`src/rtl/ship_pkg.sv`:
```
// Shared types and constants for the player-shot manager.
package ship_pkg;

  localparam logic [7:0] FIRE_KEY = 8'h2C;
  localparam int         SCREEN_W = 640;
  localparam int         SCREEN_H = 480;

  typedef enum logic {
    IDLE = 1'b0,
    FLY  = 1'b1
  } shot_state_e;

  typedef struct packed {
    logic       active;
    logic [9:0] x;
    logic [9:0] y;
  } shot_t;

  // Unsigned subtract clamped at zero; positions never go negative.
  function automatic logic [9:0] sat_sub10(input logic [9:0] a, input logic [9:0] b);
    return (a > b) ? (a - b) : 10'd0;
  endfunction

endpackage

```
`src/rtl/ship_shot_ctrl_if.sv`:
```
// Frame-level bus between the ship stage / collision logic and the shot manager.
interface ship_shot_ctrl_if #(
  parameter int NUM_SHOTS = 4
);
  logic [7:0]              keycode;
  logic [9:0]              ShipX;
  logic [9:0]              ShipY;
  logic [9:0]              ShipSY;
  logic                    hit_valid;
  logic [2:0]              hit_idx;
  logic [10*NUM_SHOTS-1:0] ShotX;
  logic [10*NUM_SHOTS-1:0] ShotY;
  logic [NUM_SHOTS-1:0]    ShotActive;
  logic                    fire_pulse;

  modport master (
    output keycode, ShipX, ShipY, ShipSY, hit_valid, hit_idx,
    input  ShotX, ShotY, ShotActive, fire_pulse
  );

  modport slave (
    input  keycode, ShipX, ShipY, ShipSY, hit_valid, hit_idx,
    output ShotX, ShotY, ShotActive, fire_pulse
  );
endinterface

```
`src/rtl/shot_slot.sv`:
```
// One shot slot: holds position and flight state, moves up each frame.
//
//   state | meaning
//   IDLE  | slot free; x/y hold the last position
//   FLY   | live shot moving up by SHOT_STEP per frame
module shot_slot
  import ship_pkg::*;
#(
  parameter int SHOT_STEP = 4
) (
  input  logic       frame_clk,
  input  logic       Reset,
  input  logic       i_launch,
  input  logic [9:0] i_launch_x,
  input  logic [9:0] i_launch_y,
  input  logic       i_hit,
  output shot_t      o_shot
);

  localparam logic [9:0] STEP10 = 10'(SHOT_STEP);

  shot_state_e r_state, w_state_nxt;
  logic [9:0]  r_x, r_y, w_x_nxt, w_y_nxt;

  // State and position registers.
  always_ff @(posedge frame_clk) begin
    if (Reset) begin
      r_state <= IDLE;
      r_x     <= '0;
      r_y     <= '0;
    end else begin
      r_state <= w_state_nxt;
      r_x     <= w_x_nxt;
      r_y     <= w_y_nxt;
    end
  end

  // Next state: launch from IDLE; in flight hit beats top-edge retire beats move.
  always_comb begin
    w_state_nxt = r_state;
    w_x_nxt     = r_x;
    w_y_nxt     = r_y;
    case (r_state)
      IDLE: begin
        if (i_launch) begin
          w_state_nxt = FLY;
          w_x_nxt     = i_launch_x;
          w_y_nxt     = i_launch_y;
        end
      end
      FLY: begin
        if (i_hit)              w_state_nxt = IDLE;
        else if (r_y < STEP10)  w_state_nxt = IDLE;
        else                    w_y_nxt     = r_y - STEP10;
      end
      default: w_state_nxt = IDLE;
    endcase
  end

  assign o_shot = '{active: (r_state == FLY), x: r_x, y: r_y};

endmodule

```
`src/rtl/ship_shot_ctrl.sv`:
```
// Player-shot manager: fire-key detection, launch cooldown and lowest-free-slot
// allocation over a pool of shot_slot instances.
// Build option: SHIP_SHOT_AUTOFIRE_EN makes the fire key level-sensitive.
module ship_shot_ctrl
  import ship_pkg::*;
#(
  parameter int NUM_SHOTS = 4,
  parameter int SHOT_STEP = 4,
  parameter int COOLDOWN  = 8
) (
  input  logic              frame_clk,
  input  logic              Reset,
  ship_shot_ctrl_if.slave   bus
);

  localparam int              CD_W    = (COOLDOWN > 0) ? $clog2(COOLDOWN + 1) : 1;
  localparam logic [CD_W-1:0] CD_LOAD = CD_W'(COOLDOWN);

  logic [7:0]           r_prev_key;
  logic [CD_W-1:0]      r_cooldown;
  logic                 r_fire_pulse;
  logic                 w_fire_req;
  logic                 w_launch;
  logic                 w_any_idle;
  logic [9:0]           w_launch_y;
  logic [NUM_SHOTS-1:0] w_idle;
  logic [NUM_SHOTS-1:0] w_first_idle;
  logic [NUM_SHOTS-1:0] w_launch_vec;
  logic [NUM_SHOTS-1:0] w_hit_vec;
  shot_t                w_shot [NUM_SHOTS];

`ifdef SHIP_SHOT_AUTOFIRE_EN
  assign w_fire_req = (bus.keycode == FIRE_KEY);
`else
  assign w_fire_req = (bus.keycode == FIRE_KEY) && (r_prev_key != FIRE_KEY);
`endif

  // Lowest-index idle slot, judged on this frame's pre-update state.
  always_comb begin
    w_first_idle = '0;
    w_any_idle   = 1'b0;
    for (int i = 0; i < NUM_SHOTS; i++) begin
      if (w_idle[i] && !w_any_idle) begin
        w_first_idle[i] = 1'b1;
        w_any_idle      = 1'b1;
      end
    end
  end

  assign w_launch     = w_fire_req && (r_cooldown == '0) && w_any_idle;
  assign w_launch_vec = w_launch ? w_first_idle : '0;
  assign w_launch_y   = sat_sub10(bus.ShipY, bus.ShipSY);

  // Key history, launch cooldown down-counter and the registered fire pulse.
  always_ff @(posedge frame_clk) begin
    if (Reset) begin
      r_prev_key   <= '0;
      r_cooldown   <= '0;
      r_fire_pulse <= 1'b0;
    end else begin
      r_prev_key   <= bus.keycode;
      r_fire_pulse <= w_launch;
      if (w_launch)              r_cooldown <= CD_LOAD;
      else if (r_cooldown != '0) r_cooldown <= r_cooldown - 1'b1;
    end
  end

  for (genvar gi = 0; gi < NUM_SHOTS; gi++) begin : g_slot
    assign w_hit_vec[gi] = bus.hit_valid && (bus.hit_idx == 3'(gi));

    shot_slot #(.SHOT_STEP(SHOT_STEP)) u_slot (
      .frame_clk  (frame_clk),
      .Reset      (Reset),
      .i_launch   (w_launch_vec[gi]),
      .i_launch_x (bus.ShipX),
      .i_launch_y (w_launch_y),
      .i_hit      (w_hit_vec[gi]),
      .o_shot     (w_shot[gi])
    );

    assign w_idle[gi]            = ~w_shot[gi].active;
    assign bus.ShotActive[gi]    = w_shot[gi].active;
    assign bus.ShotX[10*gi +: 10] = w_shot[gi].x;
    assign bus.ShotY[10*gi +: 10] = w_shot[gi].y;
  end

  assign bus.fire_pulse = r_fire_pulse;

endmodule

```
`src/flat_wrapper.sv`:
```
// flat-port wrapper written by rule: the top's interface ports become plain ports
module ship_shot_ctrl_flat import ship_pkg::*;
#(
  parameter int NUM_SHOTS = 4,
  parameter int SHOT_STEP = 4,
  parameter int COOLDOWN  = 8
)
  (frame_clk, Reset, bus_keycode, bus_ShipX, bus_ShipY, bus_ShipSY, bus_hit_valid, bus_hit_idx, bus_ShotX, bus_ShotY, bus_ShotActive, bus_fire_pulse);
  ship_shot_ctrl_if #(.NUM_SHOTS(NUM_SHOTS)) bus_i ();
  input  logic frame_clk;
  input  logic Reset;
  input wire logic [$bits(bus_i.keycode)-1:0] bus_keycode;
  input wire logic [$bits(bus_i.ShipX)-1:0] bus_ShipX;
  input wire logic [$bits(bus_i.ShipY)-1:0] bus_ShipY;
  input wire logic [$bits(bus_i.ShipSY)-1:0] bus_ShipSY;
  input wire logic [$bits(bus_i.hit_valid)-1:0] bus_hit_valid;
  input wire logic [$bits(bus_i.hit_idx)-1:0] bus_hit_idx;
  output wire logic [$bits(bus_i.ShotX)-1:0] bus_ShotX;
  output wire logic [$bits(bus_i.ShotY)-1:0] bus_ShotY;
  output wire logic [$bits(bus_i.ShotActive)-1:0] bus_ShotActive;
  output wire logic [$bits(bus_i.fire_pulse)-1:0] bus_fire_pulse;
  assign bus_i.keycode = bus_keycode;
  assign bus_i.ShipX = bus_ShipX;
  assign bus_i.ShipY = bus_ShipY;
  assign bus_i.ShipSY = bus_ShipSY;
  assign bus_i.hit_valid = bus_hit_valid;
  assign bus_i.hit_idx = bus_hit_idx;
  assign bus_ShotX = bus_i.ShotX;
  assign bus_ShotY = bus_i.ShotY;
  assign bus_ShotActive = bus_i.ShotActive;
  assign bus_fire_pulse = bus_i.fire_pulse;
  ship_shot_ctrl #(.NUM_SHOTS(NUM_SHOTS), .SHOT_STEP(SHOT_STEP), .COOLDOWN(COOLDOWN)) u_core (.frame_clk(frame_clk), .Reset(Reset), .bus(bus_i));
endmodule
```
`config.mk`:
```
export PLATFORM = asap7
export DESIGN_NAME = ship_shot_ctrl_flat
export DESIGN_NICKNAME = d
export VERILOG_FILES = /design/src/rtl/ship_pkg.sv /design/src/rtl/ship_shot_ctrl_if.sv /design/src/rtl/shot_slot.sv /design/src/rtl/ship_shot_ctrl.sv /design/src/flat_wrapper.sv
export SDC_FILE = /design/constraint.sdc
export NUM_CORES = 1
export LEC_CHECK = 0
export BUFFER_PORTS_ARGS = -buffer_cell BUFx2_ASAP7_75t_R
export CAP_MARGIN = 20
export CELL_PAD_IN_SITES_DETAIL_PLACEMENT = 1
export CELL_PAD_IN_SITES_GLOBAL_PLACEMENT = 1
export CORE_MARGIN = 0.5
export CORE_UTILIZATION = 39
export CORNER = BC
export DETAILED_ROUTE_END_ITERATION = 12
export GPL_TIMING_DRIVEN = 0
export PLACE_DENSITY_LB_ADDON = 0.1
export SLEW_MARGIN = 20
export SYNTH_ARGS = -nofsm -noshare
export SYNTH_HDL_FRONTEND = slang
export SYNTH_SLANG_ARGS = --single-unit
```
`constraint.sdc`:
```
# times in ps, capacitances in fF
create_clock -name frame_clk -period 240 [get_ports frame_clk]
set_input_delay 12 -clock frame_clk [delete_from_list [all_inputs] [get_ports frame_clk]]
set_output_delay 12 -clock frame_clk [all_outputs]
set_load 3 [all_outputs]
```
`asap7_excerpts/config.mk`:
```
# Some lines of asap7/config.mk
# The design's config.mk overrides what is set with ?=.
export DONT_USE_CELLS          = *x1p*_ASAP7* *xp*_ASAP7*
export DONT_USE_CELLS          += SDF* ICG*
export IO_PLACER_H             ?= M4
export IO_PLACER_V             ?= M5
export PLACE_DENSITY ?= 0.60
export MIN_ROUTING_LAYER       ?= M2
export MIN_CLK_ROUTING_LAYER   ?= M4
export MAX_ROUTING_LAYER       ?= M7
```
`asap7_excerpts/tech.lef`:
```
# Some lines of asap7/lef/asap7_tech_1x_201209.lef
LAYER M1
  TYPE ROUTING ;
  DIRECTION VERTICAL ;
  PITCH 0.036 ;
  WIDTH 0.018 ;
END M1
LAYER M2
  TYPE ROUTING ;
  DIRECTION HORIZONTAL ;
  WIDTH 0.018 ;
  PITCH 0.045 0.036 ;
END M2
LAYER M3
  TYPE ROUTING ;
  DIRECTION VERTICAL ;
  PITCH 0.036 ;
  WIDTH 0.018 ;
END M3
LAYER M4
  TYPE ROUTING ;
  DIRECTION HORIZONTAL ;
  PITCH 0.048 ;
  WIDTH 0.024 ;
END M4
LAYER M5
  TYPE ROUTING ;
  DIRECTION VERTICAL ;
  PITCH 0.048 ;
  WIDTH 0.024 ;
END M5
LAYER M6
  TYPE ROUTING ;
  DIRECTION HORIZONTAL ;
  PITCH 0.064 ;
  WIDTH 0.032 ;
END M6
LAYER M7
  TYPE ROUTING ;
  DIRECTION VERTICAL ;
  PITCH 0.064 ;
  WIDTH 0.032 ;
  TYPE ROUTING ;
  DIRECTION VERTICAL ;
END M7
# Some lines of asap7/lef/asap7sc7p5t_28_R_1x_220121a.lef
SITE asap7sc7p5t
  CLASS CORE ;
  SIZE 0.054 BY 0.270 ;
END asap7sc7p5t
```
`asap7_excerpts/setRC.tcl`:
```
# Some lines of asap7/setRC.tcl
# kohm/um and fF/um, for estimates until the routed wires are extracted.
set_layer_rc -layer M2 -resistance 4.62311E-02 -capacitance 1.84542E-01
set_layer_rc -layer M3 -resistance 3.63251E-02 -capacitance 1.53955E-01
set_layer_rc -layer M4 -resistance 2.03083E-02 -capacitance 1.89434E-01
set_layer_rc -layer M5 -resistance 1.93005E-02 -capacitance 1.71593E-01
set_layer_rc -layer M6 -resistance 1.18619E-02 -capacitance 1.76146E-01
set_layer_rc -layer M7 -resistance 1.25311E-02 -capacitance 1.47030E-01
set_wire_rc -signal -resistance 3.23151E-02 -capacitance 1.73323E-01
set_wire_rc -clock -resistance 5.13971E-02 -capacitance 1.44549E-01
```
`asap7_excerpts/cells.lib`:
```
/* An excerpt, not the whole library; the values are those that the flow read. It holds, for a
   selection of cell families, the type with the most total area after synthesis (run 1). It also
   covers part of the worst setup path after layout (run 1). Delay tables are given for some arcs of
   that path. Further tables are examples, with their first few index points only. All files have
   the units and conditions of the first. Everything else is left out. */
/* asap7/lib/NLDM/asap7sc7p5t_INVBUF_RVT_FF_nldm_220122.lib.gz */
library (asap7sc7p5t_INVBUF_RVT_FF_nldm_211120) {
  delay_model : table_lookup;
  capacitive_load_unit (1,ff);
  leakage_power_unit : "1pW";
  time_unit : "1ps";
  voltage_unit : "1V";
  nom_temperature : 0;
  nom_voltage : 0.77;
  operating_conditions (PVT_0P77V_0C) {
    process : 1;
    temperature : 0;
    voltage : 0.77;
  }
  lu_table_template (delay_template_7x7_x1) {
    variable_1 : input_net_transition;
    variable_2 : total_output_net_capacitance;
  }
  cell (BUFx2_ASAP7_75t_R) {
    area : 0.0729;
    pin (Y) {
      direction : output;
      function : "A";
      timing () {
        related_pin : "A";
        timing_sense : positive_unate;
        timing_type : combinational;
        cell_fall (delay_template_7x7_x1) {
          index_1 ("5, 10, 20, 40, 80, 160, 320");
          index_2 ("1.44, 2.88, 5.76, 11.52, 23.04, 46.08, 92.16");
          values ( \
            "13.3951, 15.6055, 19.421, 26.363, 39.8217, 66.6058, 120.096", \
            "15.033, 17.2451, 21.0313, 27.9712, 41.4448, 68.2199, 121.71", \
            "18.1586, 20.3794, 24.1683, 31.066, 44.5322, 71.325, 124.821", \
            "22.9131, 25.2633, 29.1814, 36.1697, 49.6531, 76.4239, 129.922", \
            "29.5341, 32.0679, 36.0939, 43.2757, 56.7233, 83.4518, 136.725", \
            "38.7051, 41.5085, 45.8997, 53.2235, 66.7106, 93.3994, 146.873", \
            "51.8613, 55.0698, 59.9474, 67.7138, 81.4166, 108.192, 161.789" \
          );
        }
      }
    }
    pin (A) {
      direction : input;
      capacitance : 0.577042;
    }
  }
  cell (INVx1_ASAP7_75t_R) {
    area : 0.04374;
    leakage_power () {
      value : 32.6162;
    }
    pin (Y) {
      direction : output;
      function : "!A";
    }
    pin (A) {
      direction : input;
      capacitance : 0.683716;
    }
  }
}
/* asap7/lib/NLDM/asap7sc7p5t_OA_RVT_FF_nldm_211120.lib.gz */
library (asap7sc7p5t_OA_RVT_FF_nldm_211120) {
  cell (OA211x2_ASAP7_75t_R) {
    area : 0.11664;
    leakage_power () {
      value : 109.87;
    }
    pin (Y) {
      direction : output;
      function : "(A1 * B * C) + (A2 * B * C)";
    }
    pin (A1) {
      direction : input;
      capacitance : 0.541166;
    }
    pin (A2) {
      direction : input;
      capacitance : 0.570419;
    }
    pin (B) {
      direction : input;
      capacitance : 0.437017;
    }
    pin (C) {
      direction : input;
      capacitance : 0.447261;
    }
  }
}
/* asap7/lib/NLDM/asap7sc7p5t_SIMPLE_RVT_FF_nldm_211120.lib.gz */
library (asap7sc7p5t_SIMPLE_RVT_FF_nldm_250407) {
  lu_table_template (delay_template_7x7) {
    variable_1 : input_net_transition;
    variable_2 : total_output_net_capacitance;
  }
  cell (AND2x2_ASAP7_75t_R) {
    area : 0.08748;
    cell_leakage_power : 91.3895;
    leakage_power () {
      value : 91.3895;
    }
    pin (Y) {
      direction : output;
      function : "(A * B)";
    }
    pin (A) {
      direction : input;
      capacitance : 0.565527;
    }
    pin (B) {
      direction : input;
      capacitance : 0.577011;
    }
  }
  cell (NAND2x2_ASAP7_75t_R) {
    area : 0.1458;
    pin (Y) {
      direction : output;
      function : "(!A) + (!B)";
      timing () {
        related_pin : "B";
        timing_sense : negative_unate;
        timing_type : combinational;
        cell_rise (delay_template_7x7) {
          index_1 ("5, 10, 20, 40, 80, 160, 320");
          index_2 ("1.44, 2.88, 5.76, 11.52, 23.04, 46.08, 92.16");
          values ( \
            "6.34255, 8.44249, 12.4331, 20.1678, 35.4578, 65.9191, 126.773", \
            "7.92297, 10.0419, 14.0515, 21.8378, 37.182, 67.673, 128.519", \
            "10.1703, 12.9648, 17.418, 25.23, 40.6147, 71.1516, 132.055", \
            "13.4707, 17.103, 22.9483, 32.1045, 47.5638, 78.1597, 139.102", \
            "18.4065, 23.1983, 30.8732, 42.9056, 61.3501, 92.3147, 153.208", \
            "26.0384, 32.2279, 42.4121, 58.3301, 82.613, 119.963, 181.664", \
            "38.362, 46.5426, 59.8287, 80.7345, 113.105, 162.384, 237.035" \
          );
        }
      }
    }
    pin (A) {
      direction : input;
      capacitance : 2.09909;
    }
    pin (B) {
      direction : input;
      capacitance : 2.22176;
    }
  }
  cell (XNOR2x2_ASAP7_75t_R) {
    area : 0.16038;
    cell_leakage_power : 154.365;
    leakage_power () {
      value : 154.365;
    }
    pin (Y) {
      direction : output;
      function : "(A * B) + (!A * !B)";
    }
    pin (A) {
      direction : input;
      capacitance : 1.08224;
    }
    pin (B) {
      direction : input;
      capacitance : 1.01434;
    }
  }
}
/* asap7/lib/NLDM/asap7sc7p5t_SEQ_RVT_FF_nldm_220123.lib */
library (asap7sc7p5t_SEQ_RVT_FF_nldm_220123) {
  power_lut_template (passive_power_template_7x1) {
    variable_1 : input_transition_time;
  }
  cell (DFFHQNx1_ASAP7_75t_R) {
    area : 0.2916;
    leakage_power () {
      value : 150.698;
    }
    pin (QN) {
      direction : output;
      function : "IQN";
    }
    pin (CLK) {
      direction : input;
      capacitance : 0.52201;
      internal_power () {
        when : "(!D * !QN)";
        fall_power (passive_power_template_7x1) {
          index_1 ("5, 10, 20");
          values ( \
            "0.729938, 0.724046, 0.718802" \
          );
        }
      }
    }
    pin (D) {
      direction : input;
      capacitance : 0.62135;
    }
    ff (IQN,IQNN) {
      clocked_on : "CLK";
      next_state : "!D";
    }
  }
}
```
# == Yosys cells after proc, flatten, opt, wreduce, memory -nomap -nowiden ==
# Cells that the tools add are included.
# W data, S select, Z words.
# totals
elab_cells,116
reg_bits,97
input_bits,44
out_inout_bits,85
# classes
reduce_logical,25
n_bitwise,4
n_eq_ne,17
muxes,43
magnitude_cmp,5
n_addsub,6
# op_table
cell,n
$mux W10,13
$pmux W10 S2,4
$lt A10 B3 Y1 const B,4
$sub A10 B3 Y10 const B,4
$mux W1,19
$ne A2 B2 Y1 const B,9
$mux W4,3
$reduce_and A3 Y1,4
$gt A10 B10 Y1,1
$logic_and A1 B1 Y1,10
$sub A10 B10 Y10,1
$eq A8 B6 Y1 const B,1
$ne A8 B6 Y1 const B,1
$pmux W1 S2,4
$reduce_and A2 Y1,4
$eq A3 B2 Y1 const B,2
$ne A2 B1 Y1 const B,3
$logic_not A4 Y1,1
$not A1 Y1,4
$reduce_bool A4 Y1,1
$sub A4 B1 Y4 const B,1
$eq A3 B1 Y1 const B,1
$logic_not A3 Y1,1
$logic_not A1 Y1,2
other kinds (2),2

# == Logic depth before layout (Yosys ltp) ==
# Gate-level depths: netlist (run 1).
# depth
word_depth,13
ltp_mapped,11
ltp_nobuf,9

# == Modules after synthesis ==
# Synthesis (run 1) repeated with hierarchy kept, for this count alone.
# hier_totals
hier_cells,664
hier_area_um2,81.269
# modules_own_cells
module,cells_each,area_per_inst_um2,seq_area_each_um2,n_inst
shot_slot,126,15.644,6.124,4
ship_shot_ctrl,160,18.692,3.791,1

# == Least setup slack after synthesis (run 1) ==
# Ideal clock, no wire load.
# synth_path
path_type,register to register
start,register u_core.r_cooldown[0]
end,register u_core.g_slot[1].u_slot.r_y[3]
setup_slack_ps,-5.4
path_buffers,2
setup_ps,15.3
arrival_time_ps,230.2
stages_incl_launch_ff,9
required_time_ps,224.7
period_less_slack_ps,245.4
path_cell_list,DFFHQNx1 AND4x2 NAND3x2 OR5x1 BUFx6f AOI21x1 BUFx6f AND3x1 AO221x2
# synth_between
elab_chain_len,6
# synth_rtl
element,line,source
"start, declared",ship_shot_ctrl.sv:20,logic [CD_W-1:0] r_cooldown;
"start signal, assigned",ship_shot_ctrl.sv:64,else if (r_cooldown != '0) r_cooldown <= r_cooldown - 1'b1;
$logic_not A4 Y1,ship_shot_ctrl.sv:50,assign w_launch = w_fire_req && (r_cooldown == '0) && w_any_idle;
$logic_and A1 B1 Y1 (2 in a row),ship_shot_ctrl.sv:50,
$mux W4,ship_shot_ctrl.sv:51,assign w_launch_vec = w_launch ? w_first_idle : '0;
$ne A2 B1 Y1 (no line),n/a,
$reduce_and A3 Y1 (no line),n/a,
"end signal, assigned",shot_slot.sv:34,r_y <= w_y_nxt;
"end, declared",shot_slot.sv:23,"logic [9:0] r_x, r_y, w_x_nxt, w_y_nxt;"
# Every way passes these cells.
# A chain may end at the register's enable or synchronous reset.

# == Worst setup path in the final report (run 1) ==
# layout_path
start,register u_core.r_cooldown[0]
end,register u_core.g_slot[0].u_slot.r_y[7]
# layout_between
elab_chain_len,6
# layout_rtl
element,line
$logic_not A4 Y1,ship_shot_ctrl.sv:50
$logic_and A1 B1 Y1 (2 in a row),ship_shot_ctrl.sv:50
$mux W4,ship_shot_ctrl.sv:51
$ne A2 B2 Y1 (no line),n/a
$reduce_and A3 Y1 (no line),n/a
"end signal, assigned",shot_slot.sv:34
"end, declared",shot_slot.sv:23
# Every way passes these cells.

# == Cells and area after synthesis (run 1), for the excerpt's cell types ==
# synth_cell_usage
lib_cell,n,area_um2
DFFHQNx1,97,28.285
OA211x2,55,6.415
INVx1,108,4.724
AND2x2,48,4.199
XNOR2x2,21,3.368
BUFx2,32,2.333
types not in the excerpt (34),286,30.020
all cells,647,79.344

# == Cell delays on the worst setup path of the routed design (run 1) ==
# Extracted parasitics: loads include the wires, and delays are computed at the effective capacitance, not at the whole load.
# layout_path_start
path_type,register to register
launch_clk_at_ps,50.2
# layout_path_arcs
lib_cell,pins,edge_in_out,wire_delay_in_ps,in_slew_ps,load_fF,arc_delay_ps
DFFHQNx2,CLK -> QN,rise -> rise,0.0,23.1,1.89,45.3
AND4x2,C -> Y,rise -> rise,0.1,16.6,3.89,32.8
NAND3x2,C -> Y,rise -> fall,0.3,20.0,5.81,13.2
OR4x1,D -> Y,fall -> fall,1.2,20.4,0.71,27.8
BUFx2,A -> Y,fall -> fall,0.0,10.2,11.21,26.7
NAND2x2,B -> Y,fall -> rise,1.1,33.2,4.47,18.5
AND5x1,D -> Y,rise -> rise,0.3,22.7,0.70,31.3
AO221x1,C -> Y,rise -> rise,0.1,12.7,0.74,15.9
AO21x1,B -> Y,rise -> rise,0.1,9.7,0.66,11.6
# layout_path_end
arrival_time_ps,276.4
required_time_ps,282.2
setup_slack_ps,5.8

==> results.md, run 1 <==
- Outcome: finished, final reports clean
- Final WS setup: 5.77 ps
- Grt ovf: 0
- Unique masters post-synth: 40
- Sequential area share after synthesis: 0.356
- # diodes: 0
- Async SR Flop Fraction: 0
- Final Cell Area: 98.3 sq um
- Fin. Hold Viols: 0
- Register bit total from synthesis: 97
- Synth warn: 1
- Pwr dens: 12800 mW/mm^2
- Largest net degree at the start of global routing: 17
- Compound-Gate Fraction of Synth Area: 0.232
- Drt drc: 0
- Crit end category: register
- Total track usage: 0.114
- Area contributors post-synth: DFFHQNx1 36%, OA211x2 8.1%, INVx1 6.0%
- Slew Viols, Final: 0
- Share of cells above drive strength 1: 0.545
- CP arrival: 276 ps
- H-tree depth: 3
- Ys flop type: DFFHQNx1
- Initial core utilization: 0.398
- Port Buffer Count: 127
- RSZ-0062 raised after global routing: true
- Worst r2r src: u_core.r_cooldown[0]
- Combinational family with the most area after synthesis: simple AND/OR/NAND/NOR gates
- HPWL Detailed: 1630 um
- Maxcap violations: 0
- Worst-margin pin slew: 101 ps
- Post-synthesis simple-gate area fraction: 0.242
- Crit Path Class: register to register
- Final Core Density: 0.493
- DR vias: 6663
- Die width: 15.3 um
- Filler cell count: 1439
- Routed wire length: 2190 um
- Die Ht: 15.3 um
- Post-Syn Area: 79.3 sq um
- XOR/XNOR Fraction of Synth Area: 0.0586
- R2r worst-path depth: 8
- Bufs on Longest Clock Path: 2
- Worst Hold End: u_core.g_slot[1].u_slot.r_x[2]
- I/O pin cnt: 129
- Root Driver: BUFx4
- Num CTS Buffers: 9
- Slew HR: 0.684
- R2R Path End: u_core.g_slot[0].u_slot.r_y[7]
- Placed instance area: 91.6 sq um
- First-pass GRT wire length: 3290 um
- Static Leak: 71.4 nW
- Syn nets: 692
- Hold path start: bus_ShipX[2]
- Max FO, Critical Path: 9
- Crit share post-route: 0.976
- Crit path required time: 282 ps
- Number of global-route vias before repair: 6348
- Drt pass-1 iters: 4
- Synth area leader: DFFHQNx1
- Fmax: 4270 MHz
- Skew-Pair Late Insertion Delay: 51 ps
- Routed len/inst: 2.31 um
- Placement Setup Slack: -15.2 ps
- Crit path launch type: register
- Via density per instance: 7.01
- Nets: 886
- Hold depth: 4
- Synth-to-layout area growth: 23.9%
- Synth top area share: 0.356
- Number of routed nets with antenna violations: 0
- Fin crit period: 234 ps
- Synthesized area per cell: 0.123 sq um
- R2r setup slk: 6 ps
- RD Place Congestion: 0.570
- Syn Inst Count: 647
- Core box area: 199 sq um
- Clock Pin Slew Worst Setup and Hold Paths: 23 ps
- Final Skew: 3.93 ps
- FP Rows: 52
- Final setup viols: 0
- HP Class: input pin to register
- Adder-cell area share of the yosys netlist: 0.0141
- Clock sinks: 97
- TritonCTS clock tree: done
- Worst vdd ir: 4490 uV
- Initial DRC count: 128
- Die Footprint: 233 sq um
what timing repair did:
| item | CTS | global route |
|---|---|---|
| gates resized for setup | 3 | 5 |
| hold endpoints to repair | 42 | 0 |
| endpoints found under the setup margin | 11 | 12 |
| pin swaps | 0 | 2 |
| setup buffers | 4 | 5 |
| hold buffers | 46 | 0 |
| gates cloned | 0 | 1 |
where the power goes:
part	switching [mW]	leakage [nW]	total (mW)	internal [mW]
registers	0.00202	16.1	0.611	0.609
logic	0.102	53.3	0.198	0.0956
clock network	0.229	1.93	0.450	0.222
total	0.333	71.4	1.26	0.927
logic make-up (layout without fill, tap and decap cells):
| family | after synthesis | after routing |
|---|---|---|
| xor gates and xnor gates | 29 | 29 |
| DFF | 97 | 97 |
| adders and majority gates | 8 | 8 |
| and+or+nand+nor | 210 | 210 |
| buffers and inverters | 145 | 344 |
| AOI/OAI and AO/OA | 158 | 158 |
final cells by class:
type,count,area [sq um],share of cell area
Clock inverter,3,0.306,0.00312
Tap cell,104,3.03,0.0309
Timing Repair Buffer,183,13.5,0.137
Sequential cell,97,28.3,0.288
Buffer,36,2.84,0.0289
Clock buffer,13,1.94,0.0197
Inverter,109,4.78,0.0487
Multi-Input combinational cell,405,43.6,0.443
worst max path at each step:
stage / to / cells past startpoint / start / slack (ps)
final: u_core.g_slot[0].u_slot.r_y[7] / 8 / u_core.r_cooldown[0] / 6
after global routing: u_core.g_slot[1].u_slot.r_y[2] / 9 / u_core.r_cooldown[0] / -2
after CTS: u_core.g_slot[0].u_slot.r_y[8] / 7 / u_core.g_slot[0].u_slot.r_y[2] / 0.2
after detailed placement: u_core.g_slot[0].u_slot.r_y[7] / 8 / u_core.r_cooldown[1] / -15
after global placement: u_core.g_slot[0].u_slot.r_y[7] / 8 / u_core.r_cooldown[1] / -13
after floorplan: u_core.g_slot[1].u_slot.r_y[3] / 8 / u_core.r_cooldown[0] / 5
state kept, by name, summed over array words and instances (netlist names):
name / count
u_core.bus.fire_pulse: 1
u_core.g_slot.u_slot.r_x: 40
u_core.r_cooldown: 4
u_core.g_slot.u_slot.r_state: 4
u_core.g_slot.u_slot.r_y: 40
u_core.r_prev_key: 8
worst max-delay path, cell delays in order (launching register included):
cell      delay (ps)
DFFHQNx2          45
AND4x2            33
NAND3x2           13
OR4x1             28
BUFx2             27
NAND2x2           19
AND5x1            31
AO221x1           16
AO21x1            12
metrics by stage:
stage          power [mW]  hold slack, ps  instances  setup TNS [ps]
2_1_floorplan       0.764            15.0        647               0
3_3_place_gp        0.814            27.6        878            -196
3_5_place_dp        0.815            28.2        878            -240
4_1_cts              1.26            6.41        944               0
5_1_grt              1.29            5.93        950           -1.62
6_report             1.26            8.56        950               0
per-layer routing:
| layer | global-route usage | wire length, um | share of wire | vias up |
|---|---|---|---|---|
| M6 | 0 | 0 | 0 | 0 |
| M5 | 0.0321 | 65 | 0.030 | 0 |
| M3 | 0.241 | 1100 | 0.50 | 353 |
| M4 | 0.0294 | 161 | 0.073 | 71 |
| M1 | - | - | - | 2591 |
| M7 | 0 | 0 | 0 | - |
| M2 | 0.251 | 861 | 0.39 | 3648 |
cells in the mapped netlist (all sizes together) (4+ instances only):
cell type    n
AND2        49
AND3        46
AND4        17
AO21        19
AO221       12
AO32        10
AOI21        4
BUF         36
DFFHQN      97
INV        109
MAJ          7
NAND2       22
NOR2        13
OA21        37
OA211       55
OAI21       10
OR2         33
OR3         15
OR4          8
XNOR2       21
XOR2         8
cell usage in the layout, fill, tap and decap left out, types with 3 or more instances in the layout:
cell type	netlist	final
OAI21x1	10	10
BUFx3	1	11
BUFx4	0	9
DFFHQNx2	0	4
NOR2x1	13	13
DFFHQNx1	97	93
OR3x1	15	15
AND2x2	48	48
AO32x1	10	10
XOR2x2	8	8
AOI221x1	3	3
MAJx2	7	7
OA211x2	55	55
AND3x1	46	46
OR5x1	3	3
AND4x1	16	15
OR4x1	8	7
OA21x2	37	37
AO21x1	19	19
NAND2x1	22	21
OR2x2	33	33
XNOR2x2	21	21
INVx1	108	108
BUFx2	32	205
AO221x1	11	10
AOI21x1	4	4
Note: power is estimated with default switching activity, not from simulation.
==> inputs of run 2 (changes only) <==
--- a/config.mk
+++ b/config.mk
@@ -5,15 +5,15 @@
 export SDC_FILE = /design/constraint.sdc
 export NUM_CORES = 1
 export LEC_CHECK = 0
-export BUFFER_PORTS_ARGS = -buffer_cell BUFx2_ASAP7_75t_R
+export BUFFER_PORTS_ARGS = -buffer_cell BUFx4_ASAP7_75t_R
 export CAP_MARGIN = 20
 export CELL_PAD_IN_SITES_DETAIL_PLACEMENT = 1
 export CELL_PAD_IN_SITES_GLOBAL_PLACEMENT = 1
-export CORE_MARGIN = 0.5
 export CORE_UTILIZATION = 39
 export CORNER = BC
 export DETAILED_ROUTE_END_ITERATION = 12
 export GPL_TIMING_DRIVEN = 0
+export HOLD_SLACK_MARGIN = 10.0
 export PLACE_DENSITY_LB_ADDON = 0.1
 export SLEW_MARGIN = 20
 export SYNTH_ARGS = -nofsm -noshare
==> results.md, run 2 (synthesis results as in run 1) <==
- Outcome: finished, final reports clean
- Largest net degree at the start of global routing: 20
- Fin. Hold Viols: 0
- Crit path launch type: register
- CP Cell Sequence: AND4x2 -> NAND3x2 -> OR5x1 -> BUFx6f -> AOI21x1 -> BUFx6f -> AND3x1 -> AO221x2
- Final Cell Area: 105 sq um
- Num CTS Buffers: 9
- Number of routed nets with antenna violations: 0
- Hold depth: 4
- CP peak stage delay: 45 ps
- Grt ovf: 0
- Final WS setup: 3.26 ps
- Worst r2r src: u_core.r_cooldown[0]
- RD Place Congestion: 0.579
- Placement Setup Slack: -16.4 ps
- Skew-Pair Late Insertion Delay: 53 ps
- I/O pin cnt: 129
- Pwr dens: 12500 mW/mm^2
- Placed instance area: 95.4 sq um
- R2R Path End: u_core.g_slot[1].u_slot.r_y[3]
- Buffers and inverters on the worst path: 2
- Final Core Density: 0.525
- TritonCTS clock tree: done
- Most common cell after layout, fill and taps aside: BUFx4
- Routed len/inst: 2.37 um
- Filler cell count: 1455
- Share of cells above drive strength 1: 0.556
- FP Rows: 52
- Initial core utilization: 0.398
- Die width: 16.3 um
- Most Frequent Cell on Critical Path: BUFx6f
- Die Ht: 16.3 um
- Final setup viols: 0
- Nets: 905
- CP arrival: 280 ps
- Max FO, Critical Path: 8
- Worst-margin pin slew: 91.7 ps
- Most used cells in the layout excluding fill and tap cells: 136 x BUFx4, 107 x INVx1, 94 x DFFHQNx1, 91 x BUFx2, 55 x OA211x2
- Worst vdd ir: 3630 uV
- # diodes: 0
- HP Class: input pin to register
- First-pass GRT wire length: 3460 um
- Crit Path Class: register to register
- Via density per instance: 7.02
- Final Skew: 5.25 ps
- H-tree depth: 3
- Initial DRC count: 163
- Fin crit period: 237 ps
- Port Buffer Count: 127
- Slew Viols, Final: 0
- Crit share post-route: 0.986
- FF/Latch Area: 28.3 sq um
- Top Registers: u_core.g_slot.u_slot.r_x: 40 flops, u_core.g_slot.u_slot.r_y: 40 flops, u_core.r_prev_key: 8 flops
- Drt drc: 0
- Top delay family on crit path: simple AND/OR/NAND/NOR gates
- Hold path start: bus_ShipX[6]
- Number of global-route vias before repair: 6618
- Worst Setup SP: u_core.r_cooldown[0]
- Static Leak: 78.2 nW
- Maxcap violations: 0
- HPWL Detailed: 1690 um
- RSZ-0062 raised after global routing: true
- Clock sinks: 97
- Crit path required time: 283 ps
- Worst Hold End: u_core.g_slot[1].u_slot.r_x[6]
- Synth-to-layout area growth: 31.9%
- Clock Pin Slew Worst Setup and Hold Paths: 25 ps
- Slew HR: 0.713
- Multi-input gate area: 43.6 sq um
- Drt pass-1 iters: 4
- Placed insts: 878
- R2r setup slk: 3 ps
- Die Footprint: 264 sq um
- Routed wire length: 2300 um
- Fin cells: 969
- R2r worst-path depth: 8
- Crit end category: register
- Root Driver: BUFx4
- Fmax: 4220 MHz
- DR vias: 6803
- Bufs on Longest Clock Path: 2
- Worst path slowest cell: DFFHQNx2
- Core box area: 199 sq um
- Total track usage: 0.104
run 2: cell count changes in the layout (fill, tap and decap cells not counted), moves of 2 or more:
cell,change
CKINVDCx5p33,+2
BUFx2,-114
BUFx12,-2
BUFx3,+5
BUFx4,+127
run 2: per-layer routing:
metal / vias up / wire length (um) / GRT usage
M3: 401 / 1140 / 0.222
M2: 3710 / 873 / 0.222
M7: - / 0 / 0
M5: 0 / 60 / 0.0230
M4: 63 / 220 / 0.0350
M6: 0 / 0 / 0
M1: 2629 / - / -
run 2: timing repair:
| action | 4_1_cts | 5_1_grt |
|---|---|---|
| hold endpoints to repair | 56 | 8 |
| setup buffers | 5 | 10 |
| gates cloned | 0 | 0 |
| gates resized for setup | 5 | 5 |
| setup endpoints to repair | 12 | 11 |
| hold buffers | 52 | 8 |
| pin swaps | 1 | 4 |
run 2: how the worst max path moves through the flow:
stage	slack, ps	cells after the start	end
after floorplan	5	8	u_core.g_slot[1].u_slot.r_y[3]
after global placement	-15	11	u_core.g_slot[1].u_slot.r_y[3]
after CTS	-1	8	u_core.g_slot[1].u_slot.r_y[3]
after global routing	-2	8	u_core.g_slot[1].u_slot.r_y[3]
final	3	8	u_core.g_slot[1].u_slot.r_y[3]
after detailed placement	-16	11	u_core.g_slot[1].u_slot.r_y[3]
run 2: layout make-up:
type | instances | area share
Multi-Input combinational cell | 405 | 0.417
Sequential cell | 97 | 0.271
Timing Repair Buffer | 202 | 0.179
Inverter | 109 | 0.0458
Tap cell | 104 | 0.0290
Buffer | 36 | 0.0272
Clock buffer | 11 | 0.0171
Clock inverter | 5 | 0.0145
run 2: report_power, final:
part | total, mW | internal [mW] | switching (mW)
Clock | 0.486 | 0.226 | 0.260
Combinational | 0.211 | 0.108 | 0.103
Sequential | 0.612 | 0.610 | 0.00191
Total | 1.31 | 0.943 | 0.364
run 2: worst min-delay path: cells and delay by family:
kind / cells / cell delay [ps]
AOI/OAI and AO/OA: 1 / 21
buffers and inverters: 3 / 43
run 2: through the flow:
step / setup TNS [ps] / power (mW) / hold slack [ps]
global route: -3.41 / 1.33 / 10.8
global placement: -266 / 0.823 / 33.1
detailed placement: -329 / 0.824 / 33.2
CTS: -1.49 / 1.30 / 10.0
finish: 0 / 1.31 / 12.1
floorplan: 0 / 0.764 / 15.0
==> inputs of run 3 (changes only) <==
--- a/config.mk
+++ b/config.mk
@@ -7,14 +7,12 @@
 export LEC_CHECK = 0
 export BUFFER_PORTS_ARGS = -buffer_cell BUFx4_ASAP7_75t_R
 export CAP_MARGIN = 20
-export CELL_PAD_IN_SITES_DETAIL_PLACEMENT = 1
-export CELL_PAD_IN_SITES_GLOBAL_PLACEMENT = 1
-export CORE_UTILIZATION = 39
+export CORE_UTILIZATION = 45
 export CORNER = BC
 export DETAILED_ROUTE_END_ITERATION = 12
 export GPL_TIMING_DRIVEN = 0
 export HOLD_SLACK_MARGIN = 10.0
-export PLACE_DENSITY_LB_ADDON = 0.1
+export PLACE_DENSITY = 0.71
 export SLEW_MARGIN = 20
 export SYNTH_ARGS = -nofsm -noshare
 export SYNTH_HDL_FRONTEND = slang
==> results.md, run 3 (synthesis results as in run 1) <==
- RD Place Congestion: 0.608
- Crit path required time: 282 ps
- Fin cells: 944
- Slew HR: 0.663
- Worst r2r src: u_core.r_cooldown[3]
- Power, Total: 1.25 mW
- RSZ-0062 raised after global routing: false
- Initial core utilization: 0.463
- Pint: 920 uW
- Root Driver: BUFx4
- Max FO, Critical Path: 10
- Routed wire length: 2040 um
- DRT M2 WL: 725 um
- Routed len/inst: 2.17 um
- HP Class: input pin to register
- Fin. Hold Viols: 0
- Core box area: 171 sq um
- Die Footprint: 233 sq um
- Synth-to-layout area growth: 28.3%
- Drt drc: 0
- Num CTS Buffers: 9
- Pwr dens: 12300 mW/mm^2
- Crit path launch type: register
- FP Rows: 48
- Bufs on Longest Clock Path: 2
- WL M4: 243 um
- Die width: 15.3 um
- Routed wl M3: 1010 um
- Most common cell after layout, fill and taps aside: BUFx4
- HPWL Detailed: 1550 um
- Clock Pin Slew Worst Setup and Hold Paths: 22 ps
- Final setup viols: 0
- # diodes: 0
- Gate power share: 0.165
- Number of routed nets with antenna violations: 0
- Port Buffer Count: 127
- Crit end category: register
- H-tree depth: 3
- First-pass GRT wire length: 3130 um
- Slew Viols, Final: 0
- Hold depth: 5
- Crit Path Class: register to register
- Most used cells in the layout excluding fill and tap cells: 136 x BUFx4, 108 x INVx1, 93 x DFFHQNx1, 79 x BUFx2, 55 x OA211x2
- Fmax: 4250 MHz
- Maxcap violations: 0
- Grt ovf: 0
- Worst vdd ir: 3990 uV
- Hold path start: Reset
- Sw Share: 0.263
- Worst Hold End: u_core.g_slot[1].u_slot.r_y[6]
- I/O pin cnt: 129
- Hold Slack: 12.1 ps
- Top Registers: u_core.g_slot.u_slot.r_x: 40 flops, u_core.g_slot.u_slot.r_y: 40 flops, u_core.r_prev_key: 8 flops
- R2r worst-path depth: 8
- CP arrival: 278 ps
- Placement Setup Slack: -13.5 ps
- Skew-Pair Late Insertion Delay: 50 ps
- DR vias: 6737
- Crit share post-route: 0.981
- Initial DRC count: 164
- Placed insts: 870
- Clock sinks: 97
- TritonCTS clock tree: done
- Largest net degree at the start of global routing: 17
- Number of global-route vias before repair: 6245
- R2r setup slk: 4 ps
- Drt pass-1 iters: 4
- Total track usage: 0.106
- Static Leak: 76.2 nW
- Psw: 328 uW
- Setup Total Neg Slack: 0 ps
- Share of cells above drive strength 1: 0.546
- Fin crit period: 236 ps
- Outcome: finished, final reports clean
- Flop pwr share: 0.490
- R2R Path End: u_core.g_slot[1].u_slot.r_y[3]
- Via density per instance: 7.14
- Nets: 888
- Final WS setup: 4.45 ps
- Clk pwr share: 0.345
- Final Skew: 3.91 ps
- Worst-margin pin slew: 108 ps
- Die Ht: 15.3 um
==> run 3: cell types whose count changed in the layout (fill, tap and decap cells not counted), sizes merged <==
cell	change
INV	+2
CKINVDC	-4
BUF	-15
==> run 3: worst max path at each step <==
| stage | startpoint | slack [ps] | endpoint | cells after the start |
|---|---|---|---|---|
| global route | u_core.r_cooldown[3] | 0.2 | u_core.g_slot[1].u_slot.r_y[3] | 8 |
| global placement | bus_ShipY[0] | -11 | u_core.g_slot[1].u_slot.r_y[3] | 11 |
| CTS | u_core.g_slot[3].u_slot.r_y[2] | 0.3 | u_core.g_slot[3].u_slot.r_y[7] | 8 |
| finish | u_core.r_cooldown[3] | 4 | u_core.g_slot[1].u_slot.r_y[3] | 8 |
| detailed placement | u_core.r_cooldown[1] | -14 | u_core.g_slot[3].u_slot.r_y[5] | 7 |
| floorplan | u_core.r_cooldown[0] | 5 | u_core.g_slot[1].u_slot.r_y[3] | 8 |
==> run 3: repair_timing <==
item / in CTS / in global routing
hold endpoints to repair: 54 / 3
pin swaps: 0 / 2
gates resized for setup: 5 / 4
setup buffers: 4 / 5
setup endpoints to repair: 13 / 10
hold buffers: 46 / 3
==> run 3: layout make-up <==
cell class	instances	area, sq um
buffer	36	2.86
clock buffer	13	1.82
clock inverter	3	0.321
fill	943	69.7
inverter	109	4.78
multi-input combinational	405	43.6
sequential	97	28.3
tap	96	2.80
timing repair buffer	185	17.3
==> run 3: critical path, stage by stage, from the launching register on <==
cell      delay, ps
DFFHQNx1         46
AND4x2           34
NAND3x2          13
OR5x1            32
BUFx6f           18
AOI21x1          17
BUFx6f           20
AND3x1           21
AO221x2          24
==> run 3: per-stage QoR <==
step                      utilization  instance area (sq um)
final                           0.594                    102
after global routing            0.594                    102
after CTS                       0.590                    101
after detailed placement        0.555                   95.1
after global placement          0.555                   95.1
after floorplan                     -                   79.4
==> run 3: metal layers <==
layer / share of wire / up-vias / GRT usage
M7: 0 / - / 0
M6: 0 / 0 / 0
M5: 0.031 / 0 / 0.0300
M4: 0.12 / 74 / 0.0380
M3: 0.49 / 494 / 0.222
M2: 0.35 / 3575 / 0.226
M1: - / 2594 / -
==> run 3: power by group through the flow <==
| stage | registers, mW | logic [mW] | clock network (mW) |
|---|---|---|---|
| detailed placement | 0.638 | 0.183 | 0 |
| floorplan | 0.638 | 0.127 | 0 |
| CTS | 0.612 | 0.204 | 0.429 |
| global route | 0.612 | 0.213 | 0.446 |
| finish | 0.611 | 0.205 | 0.431 |
| global placement | 0.638 | 0.182 | 0 |
